Note: the PDK is modified. The flow below ran on ASAP7 with modified .lib files, in which the cells' delays, pin capacitances and power were randomly rescaled. The results are therefore not those of the original ASAP7. The other PDK files (.lef, .gds, wire RC) are unchanged.

[src/rtl/pau_arb.sv]
// pau_arb: two-requester arbiter for a shared 1-cycle registered adder, optional grant counters via PAU_ARB_STATS_EN
module pau_arb #(
  parameter int NUM_LANES  = 4,
  parameter int DATA_WIDTH = 16
) (
  input  logic                                clk,
  input  logic                                rst,
  input  logic                                r0_valid,
  output logic                                r0_ready,
  input  logic [NUM_LANES*DATA_WIDTH-1:0]     r0_a,
  input  logic [NUM_LANES*DATA_WIDTH-1:0]     r0_b,
  output logic                                r0_rsp_valid,
  input  logic                                r0_rsp_ready,
  output logic [NUM_LANES*(DATA_WIDTH+1)-1:0] r0_rsp_p,
  input  logic                                r1_valid,
  output logic                                r1_ready,
  input  logic [NUM_LANES*DATA_WIDTH-1:0]     r1_a,
  input  logic [NUM_LANES*DATA_WIDTH-1:0]     r1_b,
  output logic                                r1_rsp_valid,
  input  logic                                r1_rsp_ready,
  output logic [NUM_LANES*(DATA_WIDTH+1)-1:0] r1_rsp_p,
  output logic [NUM_LANES*DATA_WIDTH-1:0]     pau_a_flat,
  output logic [NUM_LANES*DATA_WIDTH-1:0]     pau_b_flat,
  input  logic [NUM_LANES*(DATA_WIDTH+1)-1:0] pau_p_flat,
  output logic                                busy
`ifdef PAU_ARB_STATS_EN
  ,
  output logic [15:0]                         gnt_cnt0,
  output logic [15:0]                         gnt_cnt1
`endif
);
  logic inflight_vld, inflight_id, last_gnt;
  logic cand0, cand1, gnt0, gnt1, acc, cap0, cap1;
  // a requester is blocked while its own op is in flight or its result slot cannot drain
  always_comb begin
    cand0 = r0_valid && !(inflight_vld && !inflight_id) && (!r0_rsp_valid || r0_rsp_ready);
    cand1 = r1_valid && !(inflight_vld && inflight_id) && (!r1_rsp_valid || r1_rsp_ready);
    gnt0 = !rst && cand0 && (!cand1 || last_gnt);
    gnt1 = !rst && cand1 && (!cand0 || !last_gnt);
    acc = gnt0 || gnt1;
    cap0 = inflight_vld && !inflight_id;
    cap1 = inflight_vld && inflight_id;
    r0_ready = gnt0;
    r1_ready = gnt1;
    pau_a_flat = gnt0 ? r0_a : gnt1 ? r1_a : '0;
    pau_b_flat = gnt0 ? r0_b : gnt1 ? r1_b : '0;
    busy = inflight_vld || r0_rsp_valid || r1_rsp_valid;
  end
  always_ff @(posedge clk) begin
    if (rst) begin
      inflight_vld <= 1'b0;
      inflight_id <= 1'b0;
      last_gnt <= 1'b1;
      r0_rsp_valid <= 1'b0;
      r1_rsp_valid <= 1'b0;
      r0_rsp_p <= '0;
      r1_rsp_p <= '0;
    end else begin
      inflight_vld <= acc;
      if (acc) begin
        inflight_id <= gnt1;
        last_gnt <= gnt1;
      end
      r0_rsp_valid <= cap0 || (r0_rsp_valid && !r0_rsp_ready);
      r1_rsp_valid <= cap1 || (r1_rsp_valid && !r1_rsp_ready);
      if (cap0) r0_rsp_p <= pau_p_flat;
      if (cap1) r1_rsp_p <= pau_p_flat;
    end
  end
`ifdef PAU_ARB_STATS_EN
  always_ff @(posedge clk) begin
    if (rst) begin
      gnt_cnt0 <= '0;
      gnt_cnt1 <= '0;
    end else begin
      gnt_cnt0 <= gnt_cnt0 + 16'(gnt0);
      gnt_cnt1 <= gnt_cnt1 + 16'(gnt1);
    end
  end
`endif
endmodule
[config.mk]
export PLATFORM = asap7
export DESIGN_NAME = pau_arb
export DESIGN_NICKNAME = d
export VERILOG_FILES = /design/src/rtl/pau_arb.sv
export SDC_FILE = /design/constraint.sdc
export NUM_CORES = 1
export LEC_CHECK = 0
export BC_NLDM_LIB_FILES = /design/modified/asap7sc7p5t_AO_RVT_FF_nldm_211120.lib /design/modified/asap7sc7p5t_INVBUF_RVT_FF_nldm_220122.lib /design/modified/asap7sc7p5t_OA_RVT_FF_nldm_211120.lib /design/modified/asap7sc7p5t_SIMPLE_RVT_FF_nldm_211120.lib /design/modified/asap7sc7p5t_SEQ_RVT_FF_nldm_220123.lib
export BUFFER_PORTS_ARGS = -buffer_cell BUFx2_ASAP7_75t_R
export CORE_AREA = 1 1 19.3 19.5
export CORNER = BC
export DETAILED_ROUTE_END_ITERATION = 12
export DIE_AREA = 0 0 20.3 20.5
export PLACE_DENSITY = 0.75
export SLEW_MARGIN = 20
export SYNTH_ARGS = -nofsm -noshare
export SYNTH_HDL_FRONTEND = slang
export SYNTH_SLANG_ARGS = --single-unit
export TNS_END_PERCENT = 30
[constraint.sdc]
# times in ps, capacitances in fF
create_clock -name clk -period 577 [get_ports clk]
set_clock_uncertainty 20 [all_clocks]
set_input_delay 28.85 -clock clk [delete_from_list [all_inputs] [get_ports clk]]
set_output_delay 28.85 -clock clk [all_outputs]
set_load 0.5 [all_outputs]
[asap7_excerpts/config.mk]
# Excerpt of asap7/config.mk
# The design's config.mk overrides what is set with ?=.
export DONT_USE_CELLS          = *x1p*_ASAP7* *xp*_ASAP7*
export DONT_USE_CELLS          += SDF* ICG*
export IO_PLACER_H             ?= M4
export IO_PLACER_V             ?= M5
export PLACE_DENSITY ?= 0.60
export MIN_ROUTING_LAYER       ?= M2
export MIN_CLK_ROUTING_LAYER   ?= M4
export MAX_ROUTING_LAYER       ?= M7
[asap7_excerpts/tech.lef]
# Excerpt of asap7/lef/asap7_tech_1x_201209.lef
LAYER M2
  TYPE ROUTING ;
  DIRECTION HORIZONTAL ;
  WIDTH 0.018 ;
  PITCH 0.045 0.036 ;
END M2
LAYER M3
  TYPE ROUTING ;
  DIRECTION VERTICAL ;
  PITCH 0.036 ;
  WIDTH 0.018 ;
END M3
LAYER M4
  TYPE ROUTING ;
  DIRECTION HORIZONTAL ;
  PITCH 0.048 ;
  WIDTH 0.024 ;
END M4
LAYER M5
  TYPE ROUTING ;
  DIRECTION VERTICAL ;
  PITCH 0.048 ;
  WIDTH 0.024 ;
END M5
LAYER M6
  TYPE ROUTING ;
  DIRECTION HORIZONTAL ;
  PITCH 0.064 ;
  WIDTH 0.032 ;
END M6
LAYER M7
  TYPE ROUTING ;
  DIRECTION VERTICAL ;
  PITCH 0.064 ;
  WIDTH 0.032 ;
  TYPE ROUTING ;
  DIRECTION VERTICAL ;
END M7
# Excerpt of asap7/lef/asap7sc7p5t_28_R_1x_220121a.lef
SITE asap7sc7p5t
  CLASS CORE ;
  SIZE 0.054 BY 0.270 ;
END asap7sc7p5t
[asap7_excerpts/setRC.tcl]
# Excerpt of asap7/setRC.tcl
# Resistance in kohm and capacitance in fF, per um of wire. Final timing uses extracted values instead.
set_layer_rc -layer M2 -resistance 4.62311E-02 -capacitance 1.84542E-01
set_layer_rc -layer M3 -resistance 3.63251E-02 -capacitance 1.53955E-01
set_layer_rc -layer M4 -resistance 2.03083E-02 -capacitance 1.89434E-01
set_layer_rc -layer M5 -resistance 1.93005E-02 -capacitance 1.71593E-01
set_layer_rc -layer M6 -resistance 1.18619E-02 -capacitance 1.76146E-01
set_layer_rc -layer M7 -resistance 1.25311E-02 -capacitance 1.47030E-01
set_wire_rc -signal -resistance 3.23151E-02 -capacitance 1.73323E-01
set_wire_rc -clock -resistance 5.13971E-02 -capacitance 1.44549E-01
[asap7_excerpts/modified/cells.lib]
/* modified .lib (not the original values) */
/* Excerpt of the modified library that the flow read. It holds, for a selection of cell families,
   the type with the most total area after synthesis of the first run. It also covers part of the
   worst setup path after layout of the first run. Delay tables are given for some arcs of that
   path, cut to the rows and columns near its slews and loads. Where several tables fit an arc's
   edges, the slowest sets its delay; tables that set no delay on this path are left out. Further
   tables are examples, with their first few index points only. All files have the units and
   conditions of the first. Other cells, attributes and tables are omitted. */
/* /design/modified/asap7sc7p5t_AO_RVT_FF_nldm_211120.lib (modified) */
library (asap7sc7p5t_AO_RVT_FF_nldm_211120) {
  delay_model : table_lookup;
  capacitive_load_unit (1,ff);
  leakage_power_unit : "1pW";
  time_unit : "1ps";
  voltage_unit : "1V";
  nom_voltage : 0.77;
  lu_table_template (delay_template_7x7_x1) {
    variable_1 : input_net_transition;
    variable_2 : total_output_net_capacitance;
  }
  cell (AO21x1_ASAP7_75t_R) {
    area : 0.08748;
    leakage_power () {
      value : 159.109;
    }
    pin (Y) {
      direction : output;
      function : "(A1 * A2) + (B)";
    }
    pin (A1) {
      direction : input;
      capacitance : 0.638608;
    }
    pin (A2) {
      direction : input;
      capacitance : 0.653198;
    }
    pin (B) {
      direction : input;
      capacitance : 0.653497;
    }
  }
  cell (AO221x2_ASAP7_75t_R) {
    area : 0.16038;
    pin (Y) {
      direction : output;
      function : "(A1 * A2) + (B1 * B2) + (C)";
      timing () {
        related_pin : "A2";
        timing_sense : positive_unate;
        timing_type : combinational;
        when : "(A1 * !B1 * !B2 * !C)";
        cell_rise (delay_template_7x7_x1) {
          index_1 ("10, 20, 40, 80");
          index_2 ("23.04, 46.08, 92.16");
          values ( \
            "91.2122, 140.62, 238.994", \
            "94.3498, 143.76, 242.135", \
            "100.247, 149.65, 248.012", \
            "109.99, 159.349, 257.778" \
          );
        }
      }
    }
    pin (A1) {
      direction : input;
      capacitance : 0.539662;
    }
    pin (A2) {
      direction : input;
      capacitance : 0.504112;
    }
    pin (B1) {
      direction : input;
      capacitance : 0.587748;
    }
    pin (B2) {
      direction : input;
      capacitance : 0.553245;
    }
    pin (C) {
      direction : input;
      capacitance : 0.550018;
    }
  }
}
/* /design/modified/asap7sc7p5t_INVBUF_RVT_FF_nldm_220122.lib (modified) */
library (asap7sc7p5t_INVBUF_RVT_FF_nldm_211120) {
  lu_table_template (delay_template_7x7_x1) {
    variable_1 : input_net_transition;
    variable_2 : total_output_net_capacitance;
  }
  cell (BUFx2_ASAP7_75t_R) {
    area : 0.0729;
    leakage_power () {
      value : 126.989;
    }
    pin (Y) {
      direction : output;
      function : "A";
      timing () {
        related_pin : "A";
        timing_sense : positive_unate;
        timing_type : combinational;
        cell_fall (delay_template_7x7_x1) {
          index_1 ("20, 40, 80");
          index_2 ("1.44, 2.88");
          values ( \
            "23.4246, 26.2894", \
            "29.5579, 32.5897", \
            "38.099, 41.3676" \
          );
        }
      }
    }
    pin (A) {
      direction : input;
      capacitance : 0.530879;
    }
  }
  cell (INVx1_ASAP7_75t_R) {
    area : 0.04374;
    leakage_power () {
      value : 40.4441;
    }
    pin (Y) {
      direction : output;
      function : "!A";
    }
    pin (A) {
      direction : input;
      capacitance : 0.813622;
    }
  }
  cell (INVx2_ASAP7_75t_R) {
    area : 0.05832;
    pin (Y) {
      direction : output;
      function : "!A";
      timing () {
        related_pin : "A";
        timing_sense : negative_unate;
        timing_type : combinational;
        cell_rise (delay_template_7x7_x1) {
          index_1 ("20, 40");
          index_2 ("1.44, 2.88");
          values ( \
            "11.1496, 15.2049", \
            "14.8203, 20.184" \
          );
        }
      }
    }
    pin (A) {
      direction : input;
      capacitance : 1.57134;
    }
  }
}
/* /design/modified/asap7sc7p5t_OA_RVT_FF_nldm_211120.lib (modified) */
library (asap7sc7p5t_OA_RVT_FF_nldm_211120) {
  lu_table_template (delay_template_7x7_x1) {
    variable_1 : input_net_transition;
    variable_2 : total_output_net_capacitance;
  }
  power_lut_template (power_template_7x7_x1) {
    variable_1 : input_transition_time;
    variable_2 : total_output_net_capacitance;
  }
  cell (OA211x2_ASAP7_75t_R) {
    area : 0.11664;
    leakage_power () {
      value : 125.252;
    }
    pin (Y) {
      direction : output;
      function : "(A1 * B * C) + (A2 * B * C)";
      timing () {
        related_pin : "A1";
        timing_sense : positive_unate;
        timing_type : combinational;
        cell_rise (delay_template_7x7_x1) {
          index_1 ("5, 10, 20");
          index_2 ("1.44, 2.88, 5.76");
          values ( \
            "19.9398, 22.9108, 27.8178", \
            "21.4021, 24.2745, 29.2051", \
            "24.2175, 27.1597, 32.0717" \
          );
        }
      }
      internal_power () {
        related_pin : "C";
        when : "(!A1 * A2 * B)";
        rise_power (power_template_7x7_x1) {
          index_1 ("5, 10");
          index_2 ("1.44, 2.88, 5.76");
          values ( \
            "0.22494, 0.23082, 0.239871", \
            "0.222854, 0.228535, 0.237664" \
          );
        }
      }
    }
    pin (A1) {
      direction : input;
      capacitance : 0.725162;
    }
    pin (A2) {
      direction : input;
      capacitance : 0.764361;
    }
    pin (B) {
      direction : input;
      capacitance : 0.585603;
    }
    pin (C) {
      direction : input;
      capacitance : 0.59933;
    }
  }
}
/* /design/modified/asap7sc7p5t_SIMPLE_RVT_FF_nldm_211120.lib (modified) */
library (asap7sc7p5t_SIMPLE_RVT_FF_nldm_250407) {
  lu_table_template (delay_template_7x7) {
    variable_1 : input_net_transition;
    variable_2 : total_output_net_capacitance;
  }
  power_lut_template (power_template_7x7) {
    variable_1 : input_transition_time;
    variable_2 : total_output_net_capacitance;
  }
  cell (AND3x1_ASAP7_75t_R) {
    area : 0.08748;
    cell_leakage_power : 161.851;
    leakage_power () {
      value : 161.851;
    }
    pin (Y) {
      direction : output;
      function : "(A * B * C)";
      timing () {
        related_pin : "A";
        timing_sense : positive_unate;
        timing_type : combinational;
        cell_rise (delay_template_7x7) {
          index_1 ("5, 10, 20");
          index_2 ("0.72, 1.44");
          values ( \
            "27.0981, 31.5023", \
            "29.2585, 33.6381", \
            "33.5408, 37.9434" \
          );
        }
      }
      internal_power () {
        related_pin : "C";
        rise_power (power_template_7x7) {
          index_1 ("5, 10");
          index_2 ("0.72, 1.44, 2.88");
          values ( \
            "0.445414, 0.45751, 0.472106", \
            "0.43228, 0.444245, 0.458887" \
          );
        }
      }
    }
    pin (A) {
      direction : input;
      capacitance : 0.803586;
    }
    pin (B) {
      direction : input;
      capacitance : 0.75331;
    }
    pin (C) {
      direction : input;
      capacitance : 0.793863;
    }
  }
  cell (NAND2x1_ASAP7_75t_R) {
    area : 0.08748;
    cell_leakage_power : 98.5808;
    leakage_power () {
      value : 98.5808;
    }
    pin (Y) {
      direction : output;
      function : "(!A) + (!B)";
      timing () {
        related_pin : "A";
        timing_sense : negative_unate;
        timing_type : combinational;
        cell_rise (delay_template_7x7) {
          index_1 ("5, 10, 20");
          index_2 ("0.72, 1.44");
          values ( \
            "9.38348, 11.8062", \
            "11.3667, 13.8039", \
            "14.8761, 17.776" \
          );
        }
      }
    }
    pin (A) {
      direction : input;
      capacitance : 1.20846;
    }
    pin (B) {
      direction : input;
      capacitance : 1.21022;
    }
  }
  cell (NOR2x1_ASAP7_75t_R) {
    area : 0.08748;
    cell_leakage_power : 54.5888;
    leakage_power () {
      value : 54.5888;
    }
    pin (Y) {
      direction : output;
      function : "(!A * !B)";
      timing () {
        related_pin : "A";
        timing_sense : negative_unate;
        timing_type : combinational;
        cell_fall (delay_template_7x7) {
          index_1 ("80, 160");
          index_2 ("5.76, 11.52, 23.04");
          values ( \
            "50.506, 72.1356, 107.502", \
            "66.323, 94.7729, 138.921" \
          );
        }
      }
    }
    pin (A) {
      direction : input;
      capacitance : 1.19838;
    }
    pin (B) {
      direction : input;
      capacitance : 1.21461;
    }
  }
  cell (OR2x2_ASAP7_75t_R) {
    area : 0.08748;
    cell_leakage_power : 128.159;
    leakage_power () {
      value : 128.159;
    }
    pin (Y) {
      direction : output;
      function : "(A) + (B)";
      timing () {
        related_pin : "A";
        timing_sense : positive_unate;
        timing_type : combinational;
        cell_rise (delay_template_7x7) {
          index_1 ("5, 10");
          index_2 ("1.44, 2.88");
          values ( \
            "21.5684, 25.1249", \
            "23.925, 27.4723" \
          );
        }
      }
    }
    pin (A) {
      direction : input;
      capacitance : 0.499484;
    }
    pin (B) {
      direction : input;
      capacitance : 0.497677;
    }
  }
}
/* /design/modified/asap7sc7p5t_SEQ_RVT_FF_nldm_220123.lib (modified) */
library (asap7sc7p5t_SEQ_RVT_FF_nldm_220123) {
  lu_table_template (delay_template_7x7) {
    variable_1 : input_net_transition;
    variable_2 : total_output_net_capacitance;
  }
  power_lut_template (passive_power_template_7x1) {
    variable_1 : input_transition_time;
  }
  cell (DFFHQNx1_ASAP7_75t_R) {
    area : 0.2916;
    leakage_power () {
      value : 272.763;
    }
    pin (QN) {
      direction : output;
      function : "IQN";
      timing () {
        related_pin : "CLK";
        timing_sense : non_unate;
        timing_type : rising_edge;
        cell_fall (delay_template_7x7) {
          index_1 ("10, 20");
          index_2 ("1.44, 2.88, 5.76, 11.52");
          values ( \
            "37.3171, 43.095, 51.954, 66.7169", \
            "40.0331, 45.8049, 54.6668, 69.46" \
          );
        }
      }
    }
    pin (CLK) {
      direction : input;
      capacitance : 0.495909;
      internal_power () {
        when : "(!D * !QN)";
        fall_power (passive_power_template_7x1) {
          index_1 ("5, 10, 20");
          values ( \
            "0.503657, 0.499592, 0.495973" \
          );
        }
      }
    }
    pin (D) {
      direction : input;
      capacitance : 0.590282;
    }
    ff (IQN,IQNN) {
      clocked_on : "CLK";
      next_state : "!D";
    }
  }
}
Results with the modified .lib:
Use of the excerpt's cells after synthesis of the first run --
Cells by type:
- DFFHQNx1 | number 141, total area 41.116 um2
- OA211x2 | number 242, total area 28.227 um2
- AND3x1 | number 107, total area 9.360 um2
- BUFx2 | number 126, total area 9.185 um2
- INVx1 | number 144, total area 6.299 um2
- AO21x1 | number 70, total area 6.124 um2
- NAND2x1 | number 70, total area 6.124 um2
- NOR2x1 | number 3, total area 0.262 um2
- OR2x2 | number 2, total area 0.175 um2
- other types (11) | number 162, total area 17.467 um2
- all cells | number 1067, total area 124.338 um2

Cell delays on the worst setup path of the routed design of the first run --
Extracted parasitics: loads include the wires, and delays are computed at the effective capacitance, not at the whole load.
Start of the path: path kind reg-to-output, clock arrival at the launching flip-flop 83.6 ps
Arc by arc:
- DFFHQNx1 | pins CLK to QN, edges rise to fall, input wire delay 0.0 ps, slew at the input 16.4 ps, fanout 4, load capacitance 5.31 fF, arc delay 52.0 ps
- INVx2 | pins A to Y, edges fall to rise, input wire delay 0.8 ps, slew at the input 37.9 ps, fanout 3, load capacitance 2.49 fF, arc delay 18.2 ps
- AO221x2 | pins A2 to Y, edges rise to rise, input wire delay 0.1 ps, slew at the input 22.1 ps, fanout 30, load capacitance 28.40 fF, arc delay 100.2 ps
- NOR2x1 | pins A to Y, edges rise to fall, input wire delay 3.2 ps, slew at the input 157.1 ps, fanout 23, load capacitance 16.00 fF, arc delay 108.4 ps
- AO32x1 | pins B1 to Y, edges fall to fall, input wire delay 6.0 ps, slew at the input 153.5 ps, fanout 1, load capacitance 1.34 fF, arc delay 82.0 ps
- BUFx2 | pins A to Y, edges fall to fall, input wire delay 0.2 ps, slew at the input 23.5 ps, fanout 1, load capacitance 0.70 fF, arc delay 23.0 ps
At the end point: data arrival time 477.6 ps, data required time 528.2 ps, setup slack 50.5 ps

Results with the modified .lib:
==> qor.csv, run 1 <==
stage,metric,value,unit
placement,post-DP HPWL,3.643,mm
clock_network,CTS max path bufs,2,
floorplanning,die footprint,416.2,sq um
power_and_ir_drop,Net Switching,379.4,uW
global_routing,first-pass GRT wire length,7.596,mm
placement,port bufs,598,
floorplanning,Die Wd,20.30,microns
critical_path,delay of the slowest critical-path stage,108,ps
synthesis,synthesized instance count,1067,
synthesis,YS warnings,1,
clock_network,clock sinks,141,
power_and_ir_drop,pwr/cell area,6252,nW/um^2
synthesis,number of synthesized register bits,141,
timing,RSZ-0062 raised after global routing,no,
placement,global placer's final weighted congestion,0.6722,
layout,Filler Cell Count,1538,
power_and_ir_drop,Comb pwr share,0.414,
clock_network,worst-skew pair later-pin latency,84,ps
critical_path,CP endpoint kind,output pin,
timing,"Slew Viols, Final",0,
layout,most frequent cells in the layout,"BUFx2 (939), OA211x2 (242), INVx1 (142)",
critical_path,WS Path Type,reg -> out,
synthesis,mapped cell area,124.3,sq um
power_and_ir_drop,Leak,0.1915,uW
layout,Area Growth Syn to Fin,57.47,%
critical_path,Startpoint Class,flop,
layout,final core occ,0.5843,
synthesis,"Seq/Total Area, Yosys",0.3307,
power_and_ir_drop,sequential power share,0.248,
placement,dpl cell area,164.6,sq um
power_and_ir_drop,internal power,844.5,uW
route,drt total wl,5.398,mm
synthesis,Syn Nets,1397,
timing,Final setup viols,0,
timing,worst slew margin relative to its limit,0.2027,
floorplanning,Initial Util,0.3710,
timing,Fin. Hold Viols,0,
route,total number of vias,15130,
synthesis,Main synth FF type,DFFHQNx1,
clock_network,CTS buffer count,17,
power_and_ir_drop,Clock Power Share,0.338,
clock_network,H-tree depth,4,
route,drc violations,0,
timing,final cycle utilization of the critical path,0.9124,
route,Antenna Nets Post-Route,0,
clock_network,root buf cell,BUFx4,
route,detailed-route wire length per cell,2.612,microns
critical_path,Crit path required time,528,ps
run,Max Cap Viol,0,
route,DR vias/cell,7.321,
timing,minimum clock period,526.5,ps
layout,"most common cell after layout, fill and taps aside",BUFx2,
critical_path,CP Buf/Inv Count,2,
floorplanning,core area,335.1,sq um
clock_network,CTS tree,done,
placement,Placed Cells,1690,
timing,setup_tns,0,ps
layout,fin nets,2248,
critical_path,Crit-path slowest cell,NOR2x1,
floorplanning,row cnt,68,
route,Iter 0 DRT Violations,462,
clock_network,clk slew on worst S/H paths,16,ps
hold_path,HP Class,in -> reg,
layout,ANT cells,0,
route,Detailed Routing Iterations Pass 1,7,
synthesis,asr flop ratio synth,0,
floorplanning,DIE HEIGHT,20.50,microns
global_routing,largest net degree at the start of global routing,100,
critical_path,"delay-heaviest family, CP",compound AO/OA/AOI/OAI gates,
layout,final instance area,195.8,sq um
layout,fraction of layout cells with a size suffix above 1,0.7136,
synthesis,Synth Area per Inst,0.1165,sq um
timing,worst-margin pin slew,255.1,ps
timing,Max Freq,1899,MHz
critical_path,crit-path cells,INVx2 -> AO221x2 -> NOR2x1 -> AO32x1 -> BUFx2,
power_and_ir_drop,VDD IR-drop max,2764,uV
critical_path,crit-path max FO,30,
layout,Non-Filler Instances,2067,
global_routing,vias in the first global route,13840,
synthesis,Synth cell types,20,
global_routing,total grt overflow,0,
floorplanning,I/O pin cnt,599,
critical_path,"Arr. time, crit path",478,ps
global_routing,GRT Overall Usage,0.1468,
clock_network,post-cts resize count,0,
power_and_ir_drop,switching share of total power,0.3100,
run_status,status,"finished, final reports clean",
## path summary, 6_finish.rpt
kind	startpoint	end	slack, ps	cells after the start
max	inflight_vld	pau_b_flat[63]	51	5
max reg2reg	inflight_id	r1_rsp_p[15]	132	7
min	pau_p_flat[22]	r1_rsp_p[22]	3	5
min reg2reg	r1_rsp_p[19]	r1_rsp_p[19]	41	2
## through the flow
stage          hold slack [ps]  total power [uW]  setup WS (ps)
6_report                 2.555              1224          50.54
5_1_grt                 0.1258              1252          35.88
4_1_cts                0.02338              1201          68.30
3_5_place_dp             37.21             730.4          152.1
3_3_place_gp             36.65             729.1          155.2
2_1_floorplan            5.952             574.6          269.5
## worst register-to-register path, delay by kind of cell, from the launching register on
kind / cells / stage delay [ps]
simple gates: 2 / 109
buf+inv: 4 / 227
compound gates: 1 / 24
flops: 1 / 55
## repair_timing
item | 4_1_cts | 5_1_grt
endpoints found under the hold margin | 139 | 23
hold buffers | 318 | 22
setup buffers | 0 | 0
## cell usage after synthesis (3+ instances only)
cell / count / area share
AND3x1: 107 / 0.075
AO21x1: 70 / 0.049
AO22x1: 20 / 0.021
BUFx2: 126 / 0.074
DFFHQNx1: 141 / 0.33
INVx1: 144 / 0.051
NAND2x1: 70 / 0.049
NOR2x1: 3 / 0.0021
OA211x2: 242 / 0.23
OA21x2: 130 / 0.11
## kinds of logic (layout without fill, tap and decap cells)
group / after synthesis / in the layout / share of synthesized area
AND/OR/NAND/NOR: 183 / 183 / 0.1288
buffers and inverters: 275 / 1139 / 0.1290
AO/OA/AOI/OAI: 468 / 468 / 0.4116
flip-flops: 141 / 141 / 0.3307
## registers in the layout (all words and copies together), names as in the netlist
| signal | count |
|---|---|
| r0_rsp_p | 68 |
| r1_rsp_p | 68 |
| inflight_id | 1 |
| inflight_vld | 1 |
| last_gnt | 1 |
| r0_rsp_valid | 1 |
| r1_rsp_valid | 1 |
## metal layers
layer / vias up / global-route usage / routed length [microns]
M1: 5486 / - / -
M2: 7626 / 0.2792 / 1556
M3: 1605 / 0.2619 / 2263
M4: 408 / 0.1014 / 1007
M5: 8 / 0.08808 / 568
M6: 0 / 0 / 2
M7: - / 0 / 0
## power by group through the flow
stage / sequential [uW] / combinational [uW] / clock (uW)
finish: 303 / 507 / 414
global placement: 311 / 418 / 0
CTS: 303 / 483 / 415
detailed placement: 311 / 419 / 0
floorplan: 306 / 268 / 0
global route: 304 / 521 / 427
## cell type report
type | instances | area, sq um | share of cell area
flip-flops and latches | 141 | 41.14 | 0.2101
multi-input cells | 651 | 67.40 | 0.3443
inverters | 144 | 6.342 | 0.03239
well taps | 136 | 3.966 | 0.02025
clock buffers | 19 | 3.878 | 0.01981
repair buffers | 963 | 72.08 | 0.3682
clock inverters | 13 | 0.9769 | 0.004989
Note: power is estimated with default switching activity, not from simulation.
==> run 2: changes to the inputs <==
Settings changed: CTS_BUF_LIST set to BUFx4_ASAP7_75t_R, SKIP_LAST_GASP set to 1.
Results with the modified .lib:
==> qor.csv, run 2 (synthesis results as in run 1) <==
stage,metric,value,unit
run_status,status,"finished, final reports clean",
layout,fraction of layout cells with a size suffix above 1,0.7043,
critical_path,WS Path Type,reg -> out,
layout,most frequent cells in the layout,"BUFx2 (878), OA211x2 (242), INVx1 (142)",
global_routing,largest net degree at the start of global routing,100,
layout,Filler Cell Count,1654,
global_routing,vias in the first global route,13570,
power_and_ir_drop,Net Switching,362.8,uW
critical_path,Reg2Reg Depth,7,
critical_path,crit-path max FO,30,
floorplanning,Initial Util,0.3710,
clock_network,H-tree depth,4,
run,Max Cap Viol,0,
global_routing,first-pass GRT wire length,7.434,mm
timing,Final setup viols,0,
timing,final cycle utilization of the critical path,0.8970,
route,WL M3,2.145,mm
clock_network,worst-skew pair later-pin latency,73,ps
critical_path,R2R Setup Slk,113,ps
hold_path,HP Class,in -> reg,
timing,RSZ-0062 raised after global routing,no,
route,total number of vias,14660,
route,Antenna Nets Post-Route,0,
placement,post-DP HPWL,3.643,mm
power_and_ir_drop,Clock Power Share,0.243,
placement,dpl cell area,164.6,sq um
placement,Placed Cells,1690,
timing,worst-margin pin slew,267.4,ps
layout,"most common cell after layout, fill and taps aside",BUFx2,
route,drc violations,0,
critical_path,CP endpoint kind,output pin,
route,detailed-route wire length per cell,2.592,microns
critical_path,"Arr. time, crit path",469,ps
power_and_ir_drop,pwr/cell area,5549,nW/um^2
clock_network,root buf cell,BUFx4,
floorplanning,core area,335.1,sq um
floorplanning,Die Wd,20.30,microns
floorplanning,I/O pin cnt,599,
route,DRT M2 WL,1.522,mm
timing,setup_tns,0,ps
power_and_ir_drop,internal power,686.5,uW
power_and_ir_drop,switching share of total power,0.3457,
layout,ANT cells,0,
critical_path,Critical Path End,pau_b_flat[63],
timing,setup ws final,59.42,ps
critical_path,RR Endpoint,r1_rsp_p[11],
power_and_ir_drop,Leak,0.1836,uW
placement,port bufs,598,
placement,Place WS,152.1,ps
timing,minimum clock period,517.6,ps
layout,Non-Filler Instances,2006,
critical_path,CP Launch Point,inflight_vld,
layout,biggest regs,"r0_rsp_p x68, r1_rsp_p x68",
timing,Max Freq,1932,MHz
timing,"Slew Viols, Final",0,
floorplanning,DIE HEIGHT,20.50,microns
route,Detailed Routing Iterations Pass 1,4,
floorplanning,row cnt,68,
critical_path,Reg-to-Reg Start,inflight_id,
route,drt total wl,5.200,mm
global_routing,total grt overflow,0,
critical_path,Crit path required time,528,ps
power_and_ir_drop,Comb pwr share,0.469,
route,Iter 0 DRT Violations,492,
layout,Area Growth Syn to Fin,52.11,%
power_and_ir_drop,VDD IR-drop max,1769,uV
clock_network,CTS max path bufs,2,
layout,fin nets,2187,
global_routing,GRT Overall Usage,0.1433,
critical_path,Startpoint Class,flop,
placement,global placer's final weighted congestion,0.6722,
clock_network,post-cts resize count,0,
timing,worst slew margin relative to its limit,0.1642,
power_and_ir_drop,sequential power share,0.287,
layout,final instance area,189.1,sq um
route,DR vias/cell,7.309,
timing,Fin. Hold Viols,0,
clock_network,clk slew on worst S/H paths,26,ps
clock_network,clock sinks,141,
clock_network,CTS buffer count,17,
floorplanning,die footprint,416.2,sq um
route,M4 wire length,966,microns
clock_network,CTS tree,done,
-- run 2: changes by cell type in the layout (fill, tap and decap cells not counted) --
| cell | before | now |
|---|---|---|
| BUFx4 | 1 | 18 |
| BUFx10 | 16 | 0 |
| BUFx2 | 939 | 878 |
| BUFx24 | 1 | 0 |
| BUFx16f | 5 | 4 |
| INVx3 | 4 | 5 |
-- run 2: power by group through the flow --
stage                     registers, uW  logic, uW  clock network (uW)
after floorplan                     306        268                   0
after global placement              311        418                   0
after detailed placement            311        419                   0
after CTS                           301        476                 256
after global routing                303        507                 266
final                               302        493                 255
-- run 2: worst min path at each step --
stage                         from           end  slack (ps)  cells past startpoint
floorplan                      rst  r1_rsp_valid           6                      1
global placement      r0_rsp_valid  r0_rsp_valid          37                      2
detailed placement             rst  r1_rsp_valid          37                      2
CTS                 pau_p_flat[14]  r0_rsp_p[14]           4                      5
global route        pau_p_flat[34]  r0_rsp_p[34]           3                      5
finish              pau_p_flat[17]  r1_rsp_p[17]           8                      5
-- run 2: routing by layer --
metal,vias to the layer above,part of all wire,track usage
M4,395,0.19,0.09522
M2,7348,0.29,0.2783
M5,6,0.11,0.08887
M6,2,0,0
M7,-,0,0
M1,5364,-,-
M3,1547,0.41,0.2516
-- run 2: layout make-up --
class / count / area [sq um] / area share
clock inverters: 14 / 1.050 / 0.005550
inverters: 144 / 6.342 / 0.03353
repair buffers: 902 / 67.39 / 0.3563
clock buffers: 18 / 1.837 / 0.009713
multi-input cells: 651 / 67.40 / 0.3564
flip-flops and latches: 141 / 41.14 / 0.2175
well taps: 136 / 3.966 / 0.02097
-- run 2: metrics by stage --
| step | hold slack [ps] | utilization | power [uW] |
|---|---|---|---|
| after floorplan | 5.952 | - | 574.6 |
| after global placement | 36.65 | 0.4910 | 729.1 |
| after detailed placement | 37.21 | 0.4910 | 730.4 |
| after CTS | 3.881 | 0.5606 | 1034 |
| after global routing | 3.039 | 0.5644 | 1077 |
| final | 7.516 | 0.5644 | 1050 |
-- run 2: worst max-delay path, stage by stage (launching register included) --
cell and delay, ps:
DFFHQNx1 54, INVx2 18, AO221x2 103, NOR2x1 107, AO32x1 82, BUFx2 23
-- run 2: repair_timing --
action	4_1_cts	5_1_grt
hold buffers	280	0
setup buffers	0	0
endpoints found under the hold margin	138	0
